### config.mk
export PLATFORM = ihp-sg13g2
export DESIGN_NAME = digital_tube_scanner_flat
export DESIGN_NICKNAME = d
export VERILOG_FILES = /design/src/rtl/digital_tube_scanner_if.sv /design/src/rtl/digital_tube_scanner.sv /design/src/flat_wrapper.sv
export SDC_FILE = /design/constraint.sdc
export NUM_CORES = 1
export LEC_CHECK = 0
export BUFFER_PORTS_ARGS = -buffer_cell sg13g2_buf_4
export CAP_MARGIN = 0
export CORE_UTILIZATION = 45
export CTS_BUF_LIST = sg13g2_buf_4 sg13g2_buf_8 sg13g2_buf_16
export DETAILED_ROUTE_END_ITERATION = 8
export PLACE_DENSITY = 0.64
export SLEW_MARGIN = 10
export SYNTH_ARGS = -nofsm -noshare
export SYNTH_HDL_FRONTEND = slang
export SYNTH_SLANG_ARGS = --single-unit
### constraint.sdc
create_clock -name iCpuClock -period 1.5 [get_ports iCpuClock]
set_clock_uncertainty 0.1 [all_clocks]
set_input_delay 0.225 -clock iCpuClock [delete_from_list [all_inputs] [get_ports iCpuClock]]
set_output_delay 0.225 -clock iCpuClock [all_outputs]
set_load 0.005 [all_outputs]
### src/rtl/digital_tube_scanner_if.sv
// Tube write channel from the IO manager: write strobe, register select and write data.
interface digital_tube_scanner_if;
  logic        iDoTubeWrite;
  logic [1:0]  iTubeAddress;
  logic [15:0] iTubeDataToWrite;

  modport master (output iDoTubeWrite, iTubeAddress, iTubeDataToWrite);
  modport slave  (input  iDoTubeWrite, iTubeAddress, iTubeDataToWrite);
endinterface

### src/rtl/digital_tube_scanner.sv
// Multiplexed seven-segment controller: scan, per-digit enable/blink/dp masks, leading-zero
// blanking. Defining TUBE_DECIMAL_EN adds the double-dabble decimal display mode.
module digital_tube_scanner #(
  parameter int DIGITS      = 8,
  parameter int SCAN_DIV    = 50000,
  parameter int BLINK_SCANS = 64
) (
  input  logic                  iCpuClock,
  input  logic                  iCpuReset,
  digital_tube_scanner_if.slave bus,
  output logic [DIGITS-1:0]     oTubesNotEnable,
  output logic [7:0]            oTubeShape
);
  localparam int NB = 4 * DIGITS;
  localparam int CW = (SCAN_DIV > 1) ? $clog2(SCAN_DIV) : 1;
  localparam int DW = (DIGITS > 1) ? $clog2(DIGITS) : 1;
  localparam int FW = (BLINK_SCANS > 1) ? $clog2(BLINK_SCANS) : 1;
  localparam int SW = $clog2(NB);

  logic        wr_en;
  logic [1:0]  wr_addr;
  logic [15:0] wr_data;
  logic        val_write;
  logic        dec_mode;

  assign wr_en     = bus.iDoTubeWrite;
  assign wr_addr   = bus.iTubeAddress;
  assign wr_data   = bus.iTubeDataToWrite;
  assign val_write = wr_en && ((wr_addr == 2'd0) || (wr_addr == 2'd1));

  logic [31:0]       val_q, val_d;
  logic              lzb_q, lzb_d;
  logic [DIGITS-1:0] en_mask_q, en_mask_d;
  logic [DIGITS-1:0] blink_mask_q, blink_mask_d;
  logic [DIGITS-1:0] dp_mask_q, dp_mask_d;
  logic [NB-1:0]     buf_q, buf_d;
  logic              ovf_q, ovf_d;

  logic [CW-1:0]     cyc_q, cyc_d;
  logic [DW-1:0]     dig_q, dig_d;
  logic [FW-1:0]     frame_q, frame_d;
  logic              blink_on_q, blink_on_d;
  logic [DIGITS-1:0] nen_q, nen_d;
  logic [7:0]        shape_q, shape_d;

  always_comb begin
    val_d        = val_q;
    lzb_d        = lzb_q;
    en_mask_d    = en_mask_q;
    blink_mask_d = blink_mask_q;
    dp_mask_d    = dp_mask_q;
    if (wr_en) begin
      unique case (wr_addr)
        2'd0: val_d[15:0]  = wr_data;
        2'd1: val_d[31:16] = wr_data;
        2'd2: begin
          lzb_d     = wr_data[1];
          en_mask_d = wr_data[8 +: DIGITS];
        end
        default: begin
          blink_mask_d = wr_data[0 +: DIGITS];
          dp_mask_d    = wr_data[8 +: DIGITS];
        end
      endcase
    end
  end

`ifdef TUBE_DECIMAL_EN
  typedef enum logic [1:0] {CONV_IDLE, CONV_SHIFT, CONV_COMMIT} conv_state_e;

  conv_state_e   state_q, state_d;
  logic          dec_q, dec_d;
  logic [NB-1:0] bin_q, bin_d;
  logic [NB-1:0] bcd_q, bcd_d;
  logic [NB-1:0] bcd_adj;
  logic          carry_q, carry_d;
  logic [SW-1:0] bit_q, bit_d;
  logic          conv_start, conv_abort, conv_commit;

  assign dec_mode   = dec_q;
  assign conv_start = (val_write && dec_q) || (wr_en && (wr_addr == 2'd2) && wr_data[0]);
  assign conv_abort = wr_en && (wr_addr == 2'd2) && !wr_data[0];

  genvar gi;
  generate
    for (gi = 0; gi < DIGITS; gi++) begin : g_adj
      assign bcd_adj[4*gi +: 4] = (bcd_q[4*gi +: 4] >= 4'd5) ? bcd_q[4*gi +: 4] + 4'd3
                                                             : bcd_q[4*gi +: 4];
    end
  endgenerate

  // A bit leaving the top BCD digit means the value needs more than DIGITS decimal digits.
  always_comb begin
    state_d     = state_q;
    dec_d       = dec_q;
    bin_d       = bin_q;
    bcd_d       = bcd_q;
    carry_d     = carry_q;
    bit_d       = bit_q;
    conv_commit = 1'b0;
    if (wr_en && (wr_addr == 2'd2)) dec_d = wr_data[0];
    unique case (state_q)
      CONV_SHIFT: begin
        bin_d   = {bin_q[NB-2:0], 1'b0};
        bcd_d   = {bcd_adj[NB-2:0], bin_q[NB-1]};
        carry_d = carry_q | bcd_adj[NB-1];
        bit_d   = bit_q + SW'(1);
        if (bit_q == SW'(NB - 1)) state_d = CONV_COMMIT;
      end
      CONV_COMMIT: begin
        conv_commit = !conv_start && !conv_abort;
        state_d     = CONV_IDLE;
      end
      default: state_d = CONV_IDLE;
    endcase
    if (conv_start) begin
      state_d = CONV_SHIFT;
      bin_d   = val_d[NB-1:0];
      bcd_d   = '0;
      carry_d = 1'b0;
      bit_d   = '0;
    end else if (conv_abort) begin
      state_d = CONV_IDLE;
    end
  end

  always_ff @(posedge iCpuClock) begin
    if (iCpuReset) begin
      state_q <= CONV_IDLE;
      dec_q   <= 1'b0;
      bin_q   <= '0;
      bcd_q   <= '0;
      carry_q <= 1'b0;
      bit_q   <= '0;
    end else begin
      state_q <= state_d;
      dec_q   <= dec_d;
      bin_q   <= bin_d;
      bcd_q   <= bcd_d;
      carry_q <= carry_d;
      bit_q   <= bit_d;
    end
  end
`else
  assign dec_mode = 1'b0;
`endif

  always_comb begin
    buf_d = buf_q;
    ovf_d = ovf_q;
    if (val_write && !dec_mode) begin
      buf_d = val_d[NB-1:0];
      ovf_d = 1'b0;
    end
`ifdef TUBE_DECIMAL_EN
    if (conv_commit) begin
      buf_d = bcd_q;
      ovf_d = carry_q;
    end
`endif
  end

  // Scan position: cycle within digit, digit within frame, frame within blink half-period.
  always_comb begin
    cyc_d      = cyc_q + CW'(1);
    dig_d      = dig_q;
    frame_d    = frame_q;
    blink_on_d = blink_on_q;
    if (cyc_q == CW'(SCAN_DIV - 1)) begin
      cyc_d = '0;
      if (dig_q == DW'(DIGITS - 1)) begin
        dig_d = '0;
        if (frame_q == FW'(BLINK_SCANS - 1)) begin
          frame_d    = '0;
          blink_on_d = ~blink_on_q;
        end else begin
          frame_d = frame_q + FW'(1);
        end
      end else begin
        dig_d = dig_q + DW'(1);
      end
    end
  end

  function automatic logic [6:0] seg_of(input logic [3:0] n);
    logic [7:0] s;
    case (n)
      4'h0: s = 8'hC0;  4'h1: s = 8'hF9;  4'h2: s = 8'hA4;  4'h3: s = 8'hB0;
      4'h4: s = 8'h99;  4'h5: s = 8'h92;  4'h6: s = 8'h82;  4'h7: s = 8'hF8;
      4'h8: s = 8'h80;  4'h9: s = 8'h90;  4'hA: s = 8'h88;  4'hB: s = 8'h83;
      4'hC: s = 8'hC6;  4'hD: s = 8'hA1;  4'hE: s = 8'h86;  default: s = 8'h8E;
    endcase
    return s[6:0];
  endfunction

  logic [3:0]        nib [DIGITS];
  logic [DIGITS-1:0] upper_zero;
  logic              suppress;
  logic [6:0]        cur_seg;

  genvar gd;
  generate
    for (gd = 0; gd < DIGITS; gd++) begin : g_digit
      assign nib[gd]        = buf_q[4*gd +: 4];
      assign upper_zero[gd] = ~|buf_q[NB-1:4*gd];
    end
  endgenerate

  // Overflow dashes are never treated as leading zeros.
  always_comb begin
    suppress = ~en_mask_q[dig_q]
             | (blink_mask_q[dig_q] & ~blink_on_q)
             | (lzb_q & (dig_q != '0) & upper_zero[dig_q] & ~ovf_q);
    cur_seg  = ovf_q ? 7'h3F : seg_of(nib[dig_q]);
    nen_d    = ~(DIGITS'(1) << dig_q);
    shape_d  = {~dp_mask_q[dig_q], cur_seg};
    if (suppress) begin
      nen_d   = '1;
      shape_d = 8'hFF;
    end
  end

  always_ff @(posedge iCpuClock) begin
    if (iCpuReset) begin
      val_q        <= '0;
      lzb_q        <= 1'b0;
      en_mask_q    <= '1;
      blink_mask_q <= '0;
      dp_mask_q    <= '0;
      buf_q        <= '0;
      ovf_q        <= 1'b0;
      cyc_q        <= '0;
      dig_q        <= '0;
      frame_q      <= '0;
      blink_on_q   <= 1'b1;
      nen_q        <= '1;
      shape_q      <= 8'hFF;
    end else begin
      val_q        <= val_d;
      lzb_q        <= lzb_d;
      en_mask_q    <= en_mask_d;
      blink_mask_q <= blink_mask_d;
      dp_mask_q    <= dp_mask_d;
      buf_q        <= buf_d;
      ovf_q        <= ovf_d;
      cyc_q        <= cyc_d;
      dig_q        <= dig_d;
      frame_q      <= frame_d;
      blink_on_q   <= blink_on_d;
      nen_q        <= nen_d;
      shape_q      <= shape_d;
    end
  end

  assign oTubesNotEnable = nen_q;
  assign oTubeShape      = shape_q;
endmodule

### src/flat_wrapper.sv
// flat-port wrapper written by rule: the top's interface ports become plain ports
module digital_tube_scanner_flat 
#(
  parameter int DIGITS      = 8,
  parameter int SCAN_DIV    = 50000,
  parameter int BLINK_SCANS = 64
)
  (iCpuClock, iCpuReset, oTubesNotEnable, oTubeShape, bus_iDoTubeWrite, bus_iTubeAddress, bus_iTubeDataToWrite);
  digital_tube_scanner_if bus_i ();
  input  logic iCpuClock;
  input  logic iCpuReset;
  output logic [DIGITS-1:0] oTubesNotEnable;
  output logic [7:0] oTubeShape;
  input wire logic [$bits(bus_i.iDoTubeWrite)-1:0] bus_iDoTubeWrite;
  input wire logic [$bits(bus_i.iTubeAddress)-1:0] bus_iTubeAddress;
  input wire logic [$bits(bus_i.iTubeDataToWrite)-1:0] bus_iTubeDataToWrite;
  assign bus_i.iDoTubeWrite = bus_iDoTubeWrite;
  assign bus_i.iTubeAddress = bus_iTubeAddress;
  assign bus_i.iTubeDataToWrite = bus_iTubeDataToWrite;
  digital_tube_scanner #(.DIGITS(DIGITS), .SCAN_DIV(SCAN_DIV), .BLINK_SCANS(BLINK_SCANS)) u_core (.iCpuClock(iCpuClock), .iCpuReset(iCpuReset), .bus(bus_i), .oTubesNotEnable(oTubesNotEnable), .oTubeShape(oTubeShape));
endmodule
==> results of run 1 <==
## through the flow
step / instances / power [µW]
global route: 946 / 10100
finish: 946 / 9830
floorplan: 815 / 5210
global placement: 874 / 5370
detailed placement: 874 / 5380
CTS: 942 / 9870
## routing by layer
metal / vias up / share of wire (%)
Metal2: 2280 / 55
Metal5: - / 0
Metal1: 2795 / -
Metal4: 0 / 1.3
Metal3: 74 / 44
## cells in the final DEF, fill, tap and decap left out, types with 5 or more instances in the layout
| cell type | Yosys | routed |
|---|---|---|
| a21oi_1 | 52 | 52 |
| and2_1 | 11 | 10 |
| buf_1 | 34 | 61 |
| buf_16 | 2 | 16 |
| buf_2 | 6 | 15 |
| buf_4 | 5 | 37 |
| buf_8 | 6 | 36 |
| dfrbpq_1 | 131 | 130 |
| dlygate4sd3_1 | 0 | 16 |
| inv_1 | 9 | 12 |
| mux2_1 | 59 | 59 |
| mux4_1 | 10 | 10 |
| nand2_1 | 115 | 115 |
| nand2b_1 | 7 | 7 |
| nand3_1 | 21 | 21 |
| nand4_1 | 5 | 5 |
| nor2_1 | 102 | 102 |
| nor2b_1 | 5 | 5 |
| nor3_1 | 36 | 36 |
| nor4_1 | 8 | 8 |
| o21ai_1 | 11 | 11 |
| or2_1 | 11 | 11 |
| tiehi | 1 | 131 |
| xnor2_1 | 15 | 15 |
| xor2_1 | 9 | 9 |
## what timing repair did
item	CTS	global route
endpoints found under the setup margin	8	11
hold buffers	16	0
cloned	0	0
setup buffers	0	4
resized for setup	2	5
pin swaps	0	1
hold endpoints to repair	49	0
## sequential cells by signal, summed over array words and instances, names as in the netlist
name	count
u_core.oTubesNotEnable	8
u_core.frame_q	6
u_core.blink_on_q	1
u_core.lzb_q	1
u_core.blink_mask_q	8
u_core.buf_q	32
u_core.dig_q	3
u_core.en_mask_q	8
u_core.oTubeShape	8
u_core.cyc_q	16
u_core.val_q	32
u_core.dp_mask_q	8
## worst max-delay path: stages (launching register included)
cell and delay (ps):
dfrbpq_1 200, buf_2 150, mux2_1 180, mux4_1 280
nor2b_2 130, buf_2 90, o21ai_1 100, nand3_1 90
## cell families (layout without fill, tap and decap cells)
kind of cell	Yosys count	in the layout	share of synthesized area, %
flip-flops	131	131	52.7
multiplexers	69	69	11.9
AO/OA/AOI/OAI	67	67	5.11
buffers and inverters	63	194	5.44
AND/OR/NAND/NOR	330	330	21.9
XOR/XNOR	24	24	2.86
other	1	131	0.0596
## power by group through the flow
stage | Clock (µW) | Sequential (µW) | Combinational [µW]
after floorplan | 0 | 4880 | 323
after global placement | 0 | 4910 | 462
after detailed placement | 0 | 4910 | 471
after CTS | 4490 | 4880 | 499
after global routing | 4670 | 4890 | 569
final | 4450 | 4880 | 512
## layout make-up
| cell class | instances | area, µm² |
|---|---|---|
| Clock inverter | 3 | 16.3 |
| Fill cell | 1418 | 11200 |
| Clock buffer | 49 | 1500 |
| Sequential cell | 131 | 6420 |
| Tie cell | 131 | 951 |
| Multi-Input combinational cell | 490 | 5090 |
| Timing Repair Buffer | 132 | 1450 |
| Inverter | 10 | 56.2 |
## Yosys cell counts (all sizes together)
| cell | number |
|---|---|
| a21oi | 52 |
| and4 | 1 |
| mux4 | 10 |
| nand3b | 1 |
| nor2 | 104 |
| nor4 | 9 |
| nor2b | 6 |
| and3 | 1 |
| buf | 53 |
| tiehi | 1 |
| nor3 | 37 |
| a22oi | 1 |
| xor2 | 9 |
| and2 | 11 |
| dfrbpq | 131 |
| nand2b | 8 |
| xnor2 | 15 |
| nand4 | 5 |
| o21ai | 11 |
| a221oi | 1 |
| or2 | 11 |
| inv | 10 |
| mux2 | 59 |
| a21o | 2 |
| nand2 | 115 |
| nand3 | 21 |
## worst min path at each step
stage                                               end  slack, ps                           startpoint
floorplan           u_core.blink_mask_q[1]$_SDFFE_PP0P_        180  u_core.blink_mask_q[1]$_SDFFE_PP0P_
global placement            u_core.val_q[20]$_SDFF_PP0_        180          u_core.val_q[20]$_SDFF_PP0_
detailed placement          u_core.val_q[23]$_SDFF_PP0_        190          u_core.val_q[23]$_SDFF_PP0_
CTS                          u_core.cyc_q[7]$_SDFF_PP0_         20                            iCpuReset
global route                 u_core.cyc_q[4]$_SDFF_PP0_         40                            iCpuReset
finish                        u_core.lzb_q$_SDFFE_PP0P_         40                  bus_iTubeAddress[0]
==> metrics.md, run 1 <==
| Metric | Value |
|---|---|
| Crit path from | u_core.dig_q[1]$_SDFFE_PP0P_ |
| R2R cell count | 7 |
| Pre-CTS setup slack | -17.1 ps |
| Pwr Density | 635 nW/µm² |
| Tapcell Cnt | 0 |
| Leakage | 0.797 µW |
| Reg2reg setup slack | 50 ps |
| Yosys warning count | 2 |
| Critical Path Source Type | flop |
| Peak VDD IR | 15.9 mV |
| Synth cell types | 36 |
| Hold Crit Class | in2reg |
| Share of cells above drive strength 1 | 11.9% |
| Largest net degree at the start of global routing | 17 |
| Post-synth top area share | 52.7% |
| CP endpoint | u_core.oTubeShape[3]$_SDFF_PP1_ |
| Clock-pin slew on the worst setup and hold paths | 20 ps |
| WL final | 22300 µm |
| Hold Vio Cnt, Final | 0 |
| Initial Util | 45.6% |
| Worst slew pin tran | 232 ps |
| Max FO, Critical Path | 8 |
| Gr ovfl total | 0 |
| Max H-tree Level | 5 |
| Finished Core Util | 58.0% |
| Final period utilization | 97.0% |
| I/O pins | 37 |
| Core area | 26700 µm² |
| Hold_ws | 37.8 ps |
| Final setup vio count | 0 |
| DIE WIDTH | 200 µm |
| Max-fanout violation count | 1 |
| Die Y | 200 µm |
| Synth area leaders | dfrbpq_1, mux2_1, nand2_1 |
| Seq pwr share | 49.6% |
| Dominant cell type by area after synthesis | dfrbpq_1 |
| Worst EP required | 1640 ps |
| TritonCTS Buffers | 49 |
| Hold Crit Depth | 4 |
| WL Metal3 | 9830 µm |
| Status | complete, but fails checks |
| Port Buffers | 36 |
| Logic gate share of total power | 5.2% |
| Period minus WS final | 1450 ps |
| Worst R2R End | u_core.oTubeShape[3]$_SDFF_PP1_ |
| GR Util Metal3 | 12.6% |
| Iter 0 DRT Violations | 243 |
| Synthesized instance count | 685 |
| Routed Antenna Nets | 0 |
| Row Count | 43 |
| WL per Instance | 23.6 µm |
| Sw Ratio | 16.4% |
| Synth Register Bits | 131 |
| CTS tree | built |
| Register area share after synthesis | 52.7% |
| First-pass DRT Iterations | 4 |
| Syn_area_per_cell | 17.8 µm² |
| Initial antenna violation count | 0 |
| Final worst setup slack | 45.4 ps |
| DP HPWL | 17000 µm |
| GPL Wtd Cong | 0.518 |
| Clock latency on the worst-skew pair | 370 ps |
| WP data arrival | 1600 ps |
| Area Overhead vs Synth | 27.2% |
| Crit. End Element | flop |
| Design area | 15500 µm² |
| TritonCTS sink count | 131 |
| Worst relative slew slack | 90.7% |
| Netlist Area Pre-Place | 12200 µm² |
| Die ar. | 39800 µm² |
| Layout Nets | 966 |
| Vias | 5149 |
| DR WL Metal4 | 280 µm |
| WL Metal2 | 12200 µm |
| Post-Route Setup TNS | 0 ps |
| Maximum clock insertion buffer count | 3 |
| Violated checks | fanout limit |
| First-pass GRT wire length | 35700 µm |
| Vias in the first global route | 5491 |
| Clock Power Share | 45.2% |
| Max Cap Viol | 0 |
| Metal4 Resource Use GR | 0% |
| Max Freq | 687 MHz |
| Metal2 layer usage reported by global route | 19.4% |
| N_diodes | 0 |
| Critical path type | reg2reg |
| Area post-placement | 13600 µm² |
| Max Slew Vio Count | 0 |
| Residual DRC | 0 |
| Int Pwr | 8220 µW |
| Via-to-Cell Ratio | 5.44 |
| Root buf cell | buf_8 |
| Gr busiest metal | Metal2 |
| Worst R2R Start | u_core.dig_q[1]$_SDFFE_PP0P_ |
| GRT Util Overall | 7.83% |
| Net Sw Power | 1610 µW |
(Power assumes the default switching activity.)
==> run 2, diff against run 1 <==
- ABC_AREA: not set -> 1
- PLACE_DENSITY: 0.64 -> 0.65
==> run 2 against run 1 <==
Net effect: the flow still finishes with violations (fanout limit); final area fell by 4.1%; sequential power about the same; global-route usage up 0.32 points; largest power group unchanged; count of clock-buffer cells in the layout unchanged.
==> metrics.md, run 2 <==
| Metric | Value |
|---|---|
| RSZ-0062 raised after global routing | yes |
| Critical path's top delay family | simple AND/OR/NAND/NOR gates |
| DP HPWL | 16600 µm |
| Initial Util | 46.5% |
| Simple-gate share of the synthesized area | 18.1% |
| Root buf cell | buf_8 |
| N_diodes | 0 |
| Maximum clock insertion buffer count | 3 |
| WP buf/inv | 1 |
| Post-synthesis compound-gate area fraction | 17.0% |
| Dominant cell type by area after synthesis | dfrbpq_1 |
| Worst EP required | 1650 ps |
| Proportion of synthesized area in mux cells | 0% |
| Share of cells above drive strength 1 | 14.6% |
| Critical Path Source Type | flop |
| I/O pins | 37 |
| Hold Vio Cnt, Final | 0 |
| Largest net degree at the start of global routing | 17 |
| Register area share after synthesis | 58.7% |
| Leading cell type in the layout, fill and taps excluded | tiehi |
| Reg2reg setup slack | 0.3 ps |
| DIE WIDTH | 191 µm |
| Worst slew pin tran | 197 ps |
| Status | complete, but fails checks |
| Die Y | 191 µm |
| TritonCTS sink count | 131 |
| Synth Register Bits | 131 |
| First-pass GRT wire length | 34100 µm |
| First-pass DRT Iterations | 4 |
| Net Sw Power | 1580 µW |
| GPL Wtd Cong | 0.472 |
| Area Overhead vs Synth | 35.9% |
| Finished Core Util | 63.2% |
| Most frequent cells in the layout | tiehi, dfrbpq_1, nor2_1 |
| Max Freq | 667 MHz |
| Leakage | 0.633 µW |
| Max Cap Viol | 0 |
| Hold_ws | 131 ps |
| Vias | 5360 |
| Yosys warning count | 2 |
| GRT Util Overall | 8.15% |
| Logic gate share of total power | 4.3% |
| CP peak stage delay | 200 ps |
| Residual DRC | 0 |
| Hold Crit Class | in2reg |
| Violated checks | fanout limit |
| Initial antenna violation count | 0 |
| Post-synthesis xor/xnor area fraction | 0.133% |
| Int Pwr | 8160 µW |
| Clock Power Share | 45.5% |
| Tapcell Cnt | 0 |
| Primary FF master, synth | dfrbpq_1 |
| Slowest-stage cell, CP | nand4_1 |
| Gr ovfl total | 0 |
| Netlist Area Pre-Place | 10900 µm² |
| Iter 0 DRT Violations | 268 |
| Crit. End Element | flop |
| Sw Ratio | 16.2% |
| Layout Nets | 992 |
| WL final | 21700 µm |
| Post-synth top area share | 58.7% |
| Synth area leaders | dfrbpq_1, a21oi_1, nor2_1 |
| Commonest cells post-synth | dfrbpq_1, nor2_1, a21oi_1 |
| Critical path type | reg2reg |
| Core area | 23500 µm² |
| Most common cell in the netlist | dfrbpq_1 |
| Via-to-Cell Ratio | 5.51 |
| TritonCTS Buffers | 49 |
| Most frequent CP cell | nor3_2 |
| Synth cell types | 27 |
| WL per Instance | 22.3 µm |
| Seq pwr share | 50.2% |
| Row Count | 40 |
| Max Slew Vio Count | 0 |
| CTS tree | built |
| Syn_area_per_cell | 16.1 µm² |
| Clock-pin slew on the worst setup and hold paths | 20 ps |
| Regs by FF count | u_core.buf_q (32), u_core.val_q (32), u_core.cyc_q (16) |
| Worst relative slew slack | 92.2% |
| Critical-path cell list | nand2_2, nor3_2, nand4_1, nor3_2, nand3_1, nor3_2, buf_1, o21ai_1, nor2b_1 |
| Pwr Density | 656 nW/µm² |
| Final setup vio count | 0 |
| WP data arrival | 1650 ps |
| Peak VDD IR | 11.4 mV |
| Main combinational cell family by area after synthesis | simple AND/OR/NAND/NOR gates |
| Max FO, Critical Path | 5 |
| Final period utilization | 100% |
| Routed Antenna Nets | 0 |
| Synthesized instance count | 678 |
| Max-fanout violation count | 1 |
| Clock latency on the worst-skew pair | 370 ps |
| Period minus WS final | 1500 ps |
| Vias in the first global route | 5372 |
| Port Buffers | 36 |
| Max H-tree Level | 5 |
| Die ar. | 36400 µm² |
## run 2: changes by cell type after synthesis, sizes merged, moves of 21 or more
cell,change
a22oi,+21
inv,+56
a21oi,+55
nand2,-69
o21ai,+58
mux2,-59
## run 2: per-stage QoR
step / power (µW) / setup slack (ps) / setup TNS (ps) / cells / instance area, µm²
3_5_place_dp: 5300 / 18.0 / 0 / 890 / 12900
5_1_grt: 10000 / -148 / -714 / 972 / 14900
2_1_floorplan: 5130 / 115 / 0 / 808 / 11900
3_3_place_gp: 5290 / 56.5 / 0 / 890 / 12900
4_1_cts: 9770 / 4.32 / 0 / 959 / 14700
6_report: 9740 / 0.306 / 0 / 972 / 14900
## run 2: routing by layer
layer	up-vias	GRT usage [%]	routed length (µm)
Metal5	-	0	0
Metal3	105	12.6	9220
Metal1	2850	-	-
Metal4	0	0.110	693
Metal2	2405	20.8	11800
## run 2: cells by family (layout without fill, tap and decap cells)
group / after synthesis / count (layout)
AOI/OAI and AO/OA: 199 / 199
xor gates and xnor gates: 1 / 1
buffers and inverters: 105 / 269
DFF: 131 / 131
other: 1 / 131
and+or+nand+nor: 241 / 241
## run 2: final timing paths
kind | depth (start not counted) | endpoint | start
worst max register to register | 9 | u_core.cyc_q[14]$_SDFF_PP0_ | u_core.cyc_q[0]$_SDFF_PP0_
worst min-delay path | 4 | u_core.val_q[26]$_SDFF_PP0_ | bus_iTubeAddress[0]
worst max-delay path | 9 | u_core.cyc_q[14]$_SDFF_PP0_ | u_core.cyc_q[0]$_SDFF_PP0_
worst min register to register | 2 | u_core.frame_q[4]$_SDFFE_PP0P_ | u_core.frame_q[4]$_SDFFE_PP0P_
## run 2: area by class of cell
class | instances | area, µm²
Tie cell | 131 | 951
Clock inverter | 3 | 16.3
Timing Repair Buffer | 151 | 1660
Inverter | 66 | 368
Clock buffer | 49 | 1500
Multi-Input combinational cell | 441 | 3940
Fill cell | 1227 | 8650
Sequential cell | 131 | 6420
## run 2: what timing repair did
| item | in CTS | in global routing |
|---|---|---|
| endpoints found under the setup margin | 0 | 26 |
| hold buffers | 17 | 0 |
| gates resized for setup | 0 | 29 |
| setup buffers | 0 | 14 |
| hold endpoints to repair | 27 | 0 |
## run 2: tightest hold or removal path, cell delays in order
cell and delay [ps]:
buf_4 60, nand2_1 90, a21oi_1 110, nor2_1 50
## run 2: power by group through the flow
| stage | Sequential (µW) | Combinational, µW | Clock, µW |
|---|---|---|---|
| global placement | 4920 | 364 | 0 |
| CTS | 4890 | 404 | 4480 |
| floorplan | 4900 | 229 | 0 |
| finish | 4890 | 420 | 4430 |
| detailed placement | 4930 | 374 | 0 |
| global route | 4900 | 472 | 4670 |
==> run 3, diff against run 2 <==
- clock period: 1.5 -> 1.4 ns (I/O delays scaled with it)
==> run 3 against run 2 <==
Net effect: the flow finishes with violations (fanout limit, setup timing); maximum frequency grew 2.8%; sequential power grew 7.2%; final cell count grew 2.4%; die area is the same; non-clock buffer count grew 23; first-iteration DRC count grew 25%; worst hold slack lost 110 ps; global-route usage grew 0.14 points; sequential share of layout area shrank 0.93 points; final area grew 2.3%; power grew 7.8%; critical endpoint is now u_core.frame_q[4]$_SDFFE_PP0P_; largest cell class unchanged; highest routed layer is now Metal5.
==> metrics.md, run 3 (synthesis results as in run 2) <==
| Metric | Value |
|---|---|
| Root buf cell | buf_8 |
| Core area | 23500 µm² |
| Critical-path cell list | nand2_2, buf_1, nor4_2, nand4_1, nor2_1, nand3_1, buf_2, inv_4, a21oi_2, nor3_1 |
| Residual DRC | 0 |
| GRT Util Overall | 8.28% |
| Clock latency on the worst-skew pair | 370 ps |
| Final period utilization | 104% |
| Area Overhead vs Synth | 39.0% |
| GPL Wtd Cong | 0.480 |
| Critical Path Source Type | flop |
| RSZ-0062 raised after global routing | yes |
| DR WL Metal4 | 740 µm |
| CP peak stage delay | 180 ps |
| Worst EP required | 1540 ps |
| I/O pins | 37 |
| Critical path type | reg2reg |
| Gr ovfl total | 0 |
| Worst relative slew slack | 91.4% |
| Max FO, Critical Path | 3 |
| Hold Vio Cnt, Final | 0 |
| Metal4 Resource Use GR | 0.0855% |
| Slowest-stage cell, CP | dfrbpq_2 |
| First-pass GRT wire length | 34600 µm |
| Final worst setup slack | -59.3 ps |
| Crit. End Element | flop |
| Initial Util | 46.5% |
| WL per Instance | 22.7 µm |
| Die Y | 191 µm |
| Tapcell Cnt | 0 |
| Share of cells above drive strength 1 | 18.4% |
| Via-to-Cell Ratio | 5.44 |
| DIE WIDTH | 191 µm |
| Gr busiest metal | Metal2 |
| CTS tree | built |
| Leakage | 0.629 µW |
| Clock-pin slew on the worst setup and hold paths | 20 ps |
| Max H-tree Level | 5 |
| Port Buffers | 36 |
| GR Util Metal3 | 12.5% |
| Max Slew Vio Count | 0 |
| Violated checks | fanout limit, setup timing |
| Hold Crit Class | in2reg |
| Most frequent cells in the layout | tiehi, dfrbpq_1, nor2_1 |
| Regs by FF count | u_core.buf_q (32), u_core.val_q (32), u_core.cyc_q (16) |
| Period minus WS final | 1460 ps |
| Routed Antenna Nets | 0 |
| Max Freq | 685 MHz |
| WP buf/inv | 3 |
| WL Metal2 | 12500 µm |
| Fillers | 1158 |
| Critical path's top delay family | simple AND/OR/NAND/NOR gates |
| Largest net degree at the start of global routing | 17 |
| Row Count | 40 |
| DP HPWL | 16800 µm |
| Max-fanout violation count | 1 |
| WL final | 22600 µm |
| Area occupied by multi-input gates | 3990 µm² |
| Die ar. | 36400 µm² |
| Leading cell type in the layout, fill and taps excluded | tiehi |
| Iter 0 DRT Violations | 334 |
| WL Metal3 | 9320 µm |
| Max Cap Viol | 0 |
| Post-Route Setup TNS | -400 ps |
| Finished Core Util | 64.6% |
| Vias | 5412 |
| N_diodes | 0 |
| Initial antenna violation count | 0 |
| Final setup vio count | 16 |
| Sequential Area | 6430 µm² |
| Pwr Density | 691 nW/µm² |
| WP data arrival | 1600 ps |
| Peak VDD IR | 20.5 mV |
| TritonCTS Buffers | 49 |
| Maximum clock insertion buffer count | 3 |
| Status | complete, but fails checks |
| TritonCTS sink count | 131 |
| Layout Nets | 1015 |
| First-pass DRT Iterations | 4 |
| Vias in the first global route | 5425 |
| Metal2 layer usage reported by global route | 21.6% |
| Worst slew pin tran | 214 ps |
==> run 3: worst register-to-register path, stage delays in order, from the launching register on <==
cell and delay (ps):
dfrbpq_2 180, nand2_2 70, buf_1 90, nor4_2 160, nand4_1 130, nor2_1 110, nand3_1 160, buf_2 140
inv_4 40, a21oi_2 50, nor3_1 90
==> run 3: path summary, 6_finish.rpt <==
path | start | endpoint | slack, ps | depth (start not counted)
max | u_core.cyc_q[1]$_SDFF_PP0_ | u_core.frame_q[4]$_SDFFE_PP0P_ | -60 | 10
min reg2reg | u_core.frame_q[4]$_SDFFE_PP0P_ | u_core.frame_q[4]$_SDFFE_PP0P_ | 200 | 2
min | bus_iTubeAddress[0] | u_core.lzb_q$_SDFFE_PP0P_ | 20 | 3
max reg2reg | u_core.cyc_q[1]$_SDFF_PP0_ | u_core.frame_q[4]$_SDFFE_PP0P_ | -60 | 10
==> run 3: cell type report <==
class	instances	share of cell area [%]
Clock buffer	49	9.90
Clock inverter	3	0.107
Inverter	66	2.63
Multi-Input combinational cell	441	26.3
Sequential cell	131	42.3
Tie cell	131	6.26
Timing Repair Buffer	174	12.5
==> run 3: per-layer routing <==
layer / vias up / share of wire [%]
Metal1: 2894 / -
Metal2: 2396 / 55
Metal3: 120 / 41
Metal4: 2 / 3.3
Metal5: - / 0.075
==> run 3: stage by stage <==
step	instances	cell area [µm²]	worst slack (ps)	total power [µW]	hold slack [ps]
2_1_floorplan	808	11900	14.9	5490	158
3_3_place_gp	897	13000	-3.27	5670	175
3_5_place_dp	899	13000	-50.3	5690	182
4_1_cts	969	14800	-35.0	10500	7.23
5_1_grt	995	15200	-146	10800	3.24
6_report	995	15200	-59.3	10500	19.6
==> run 3: timing repair <==
| action | CTS | global route |
|---|---|---|
| hold endpoints to repair | 24 | 0 |
| setup endpoints to repair | 15 | 26 |
| gates resized for setup | 10 | 58 |
| hold buffers | 16 | 0 |
| setup buffers | 2 | 26 |
| pin swaps | 3 | 35 |
==> run 3: where the power goes <==
group,internal (µW),switching [µW]
clock,3390,1390
sequential,5180,63.7
combinational,202,281
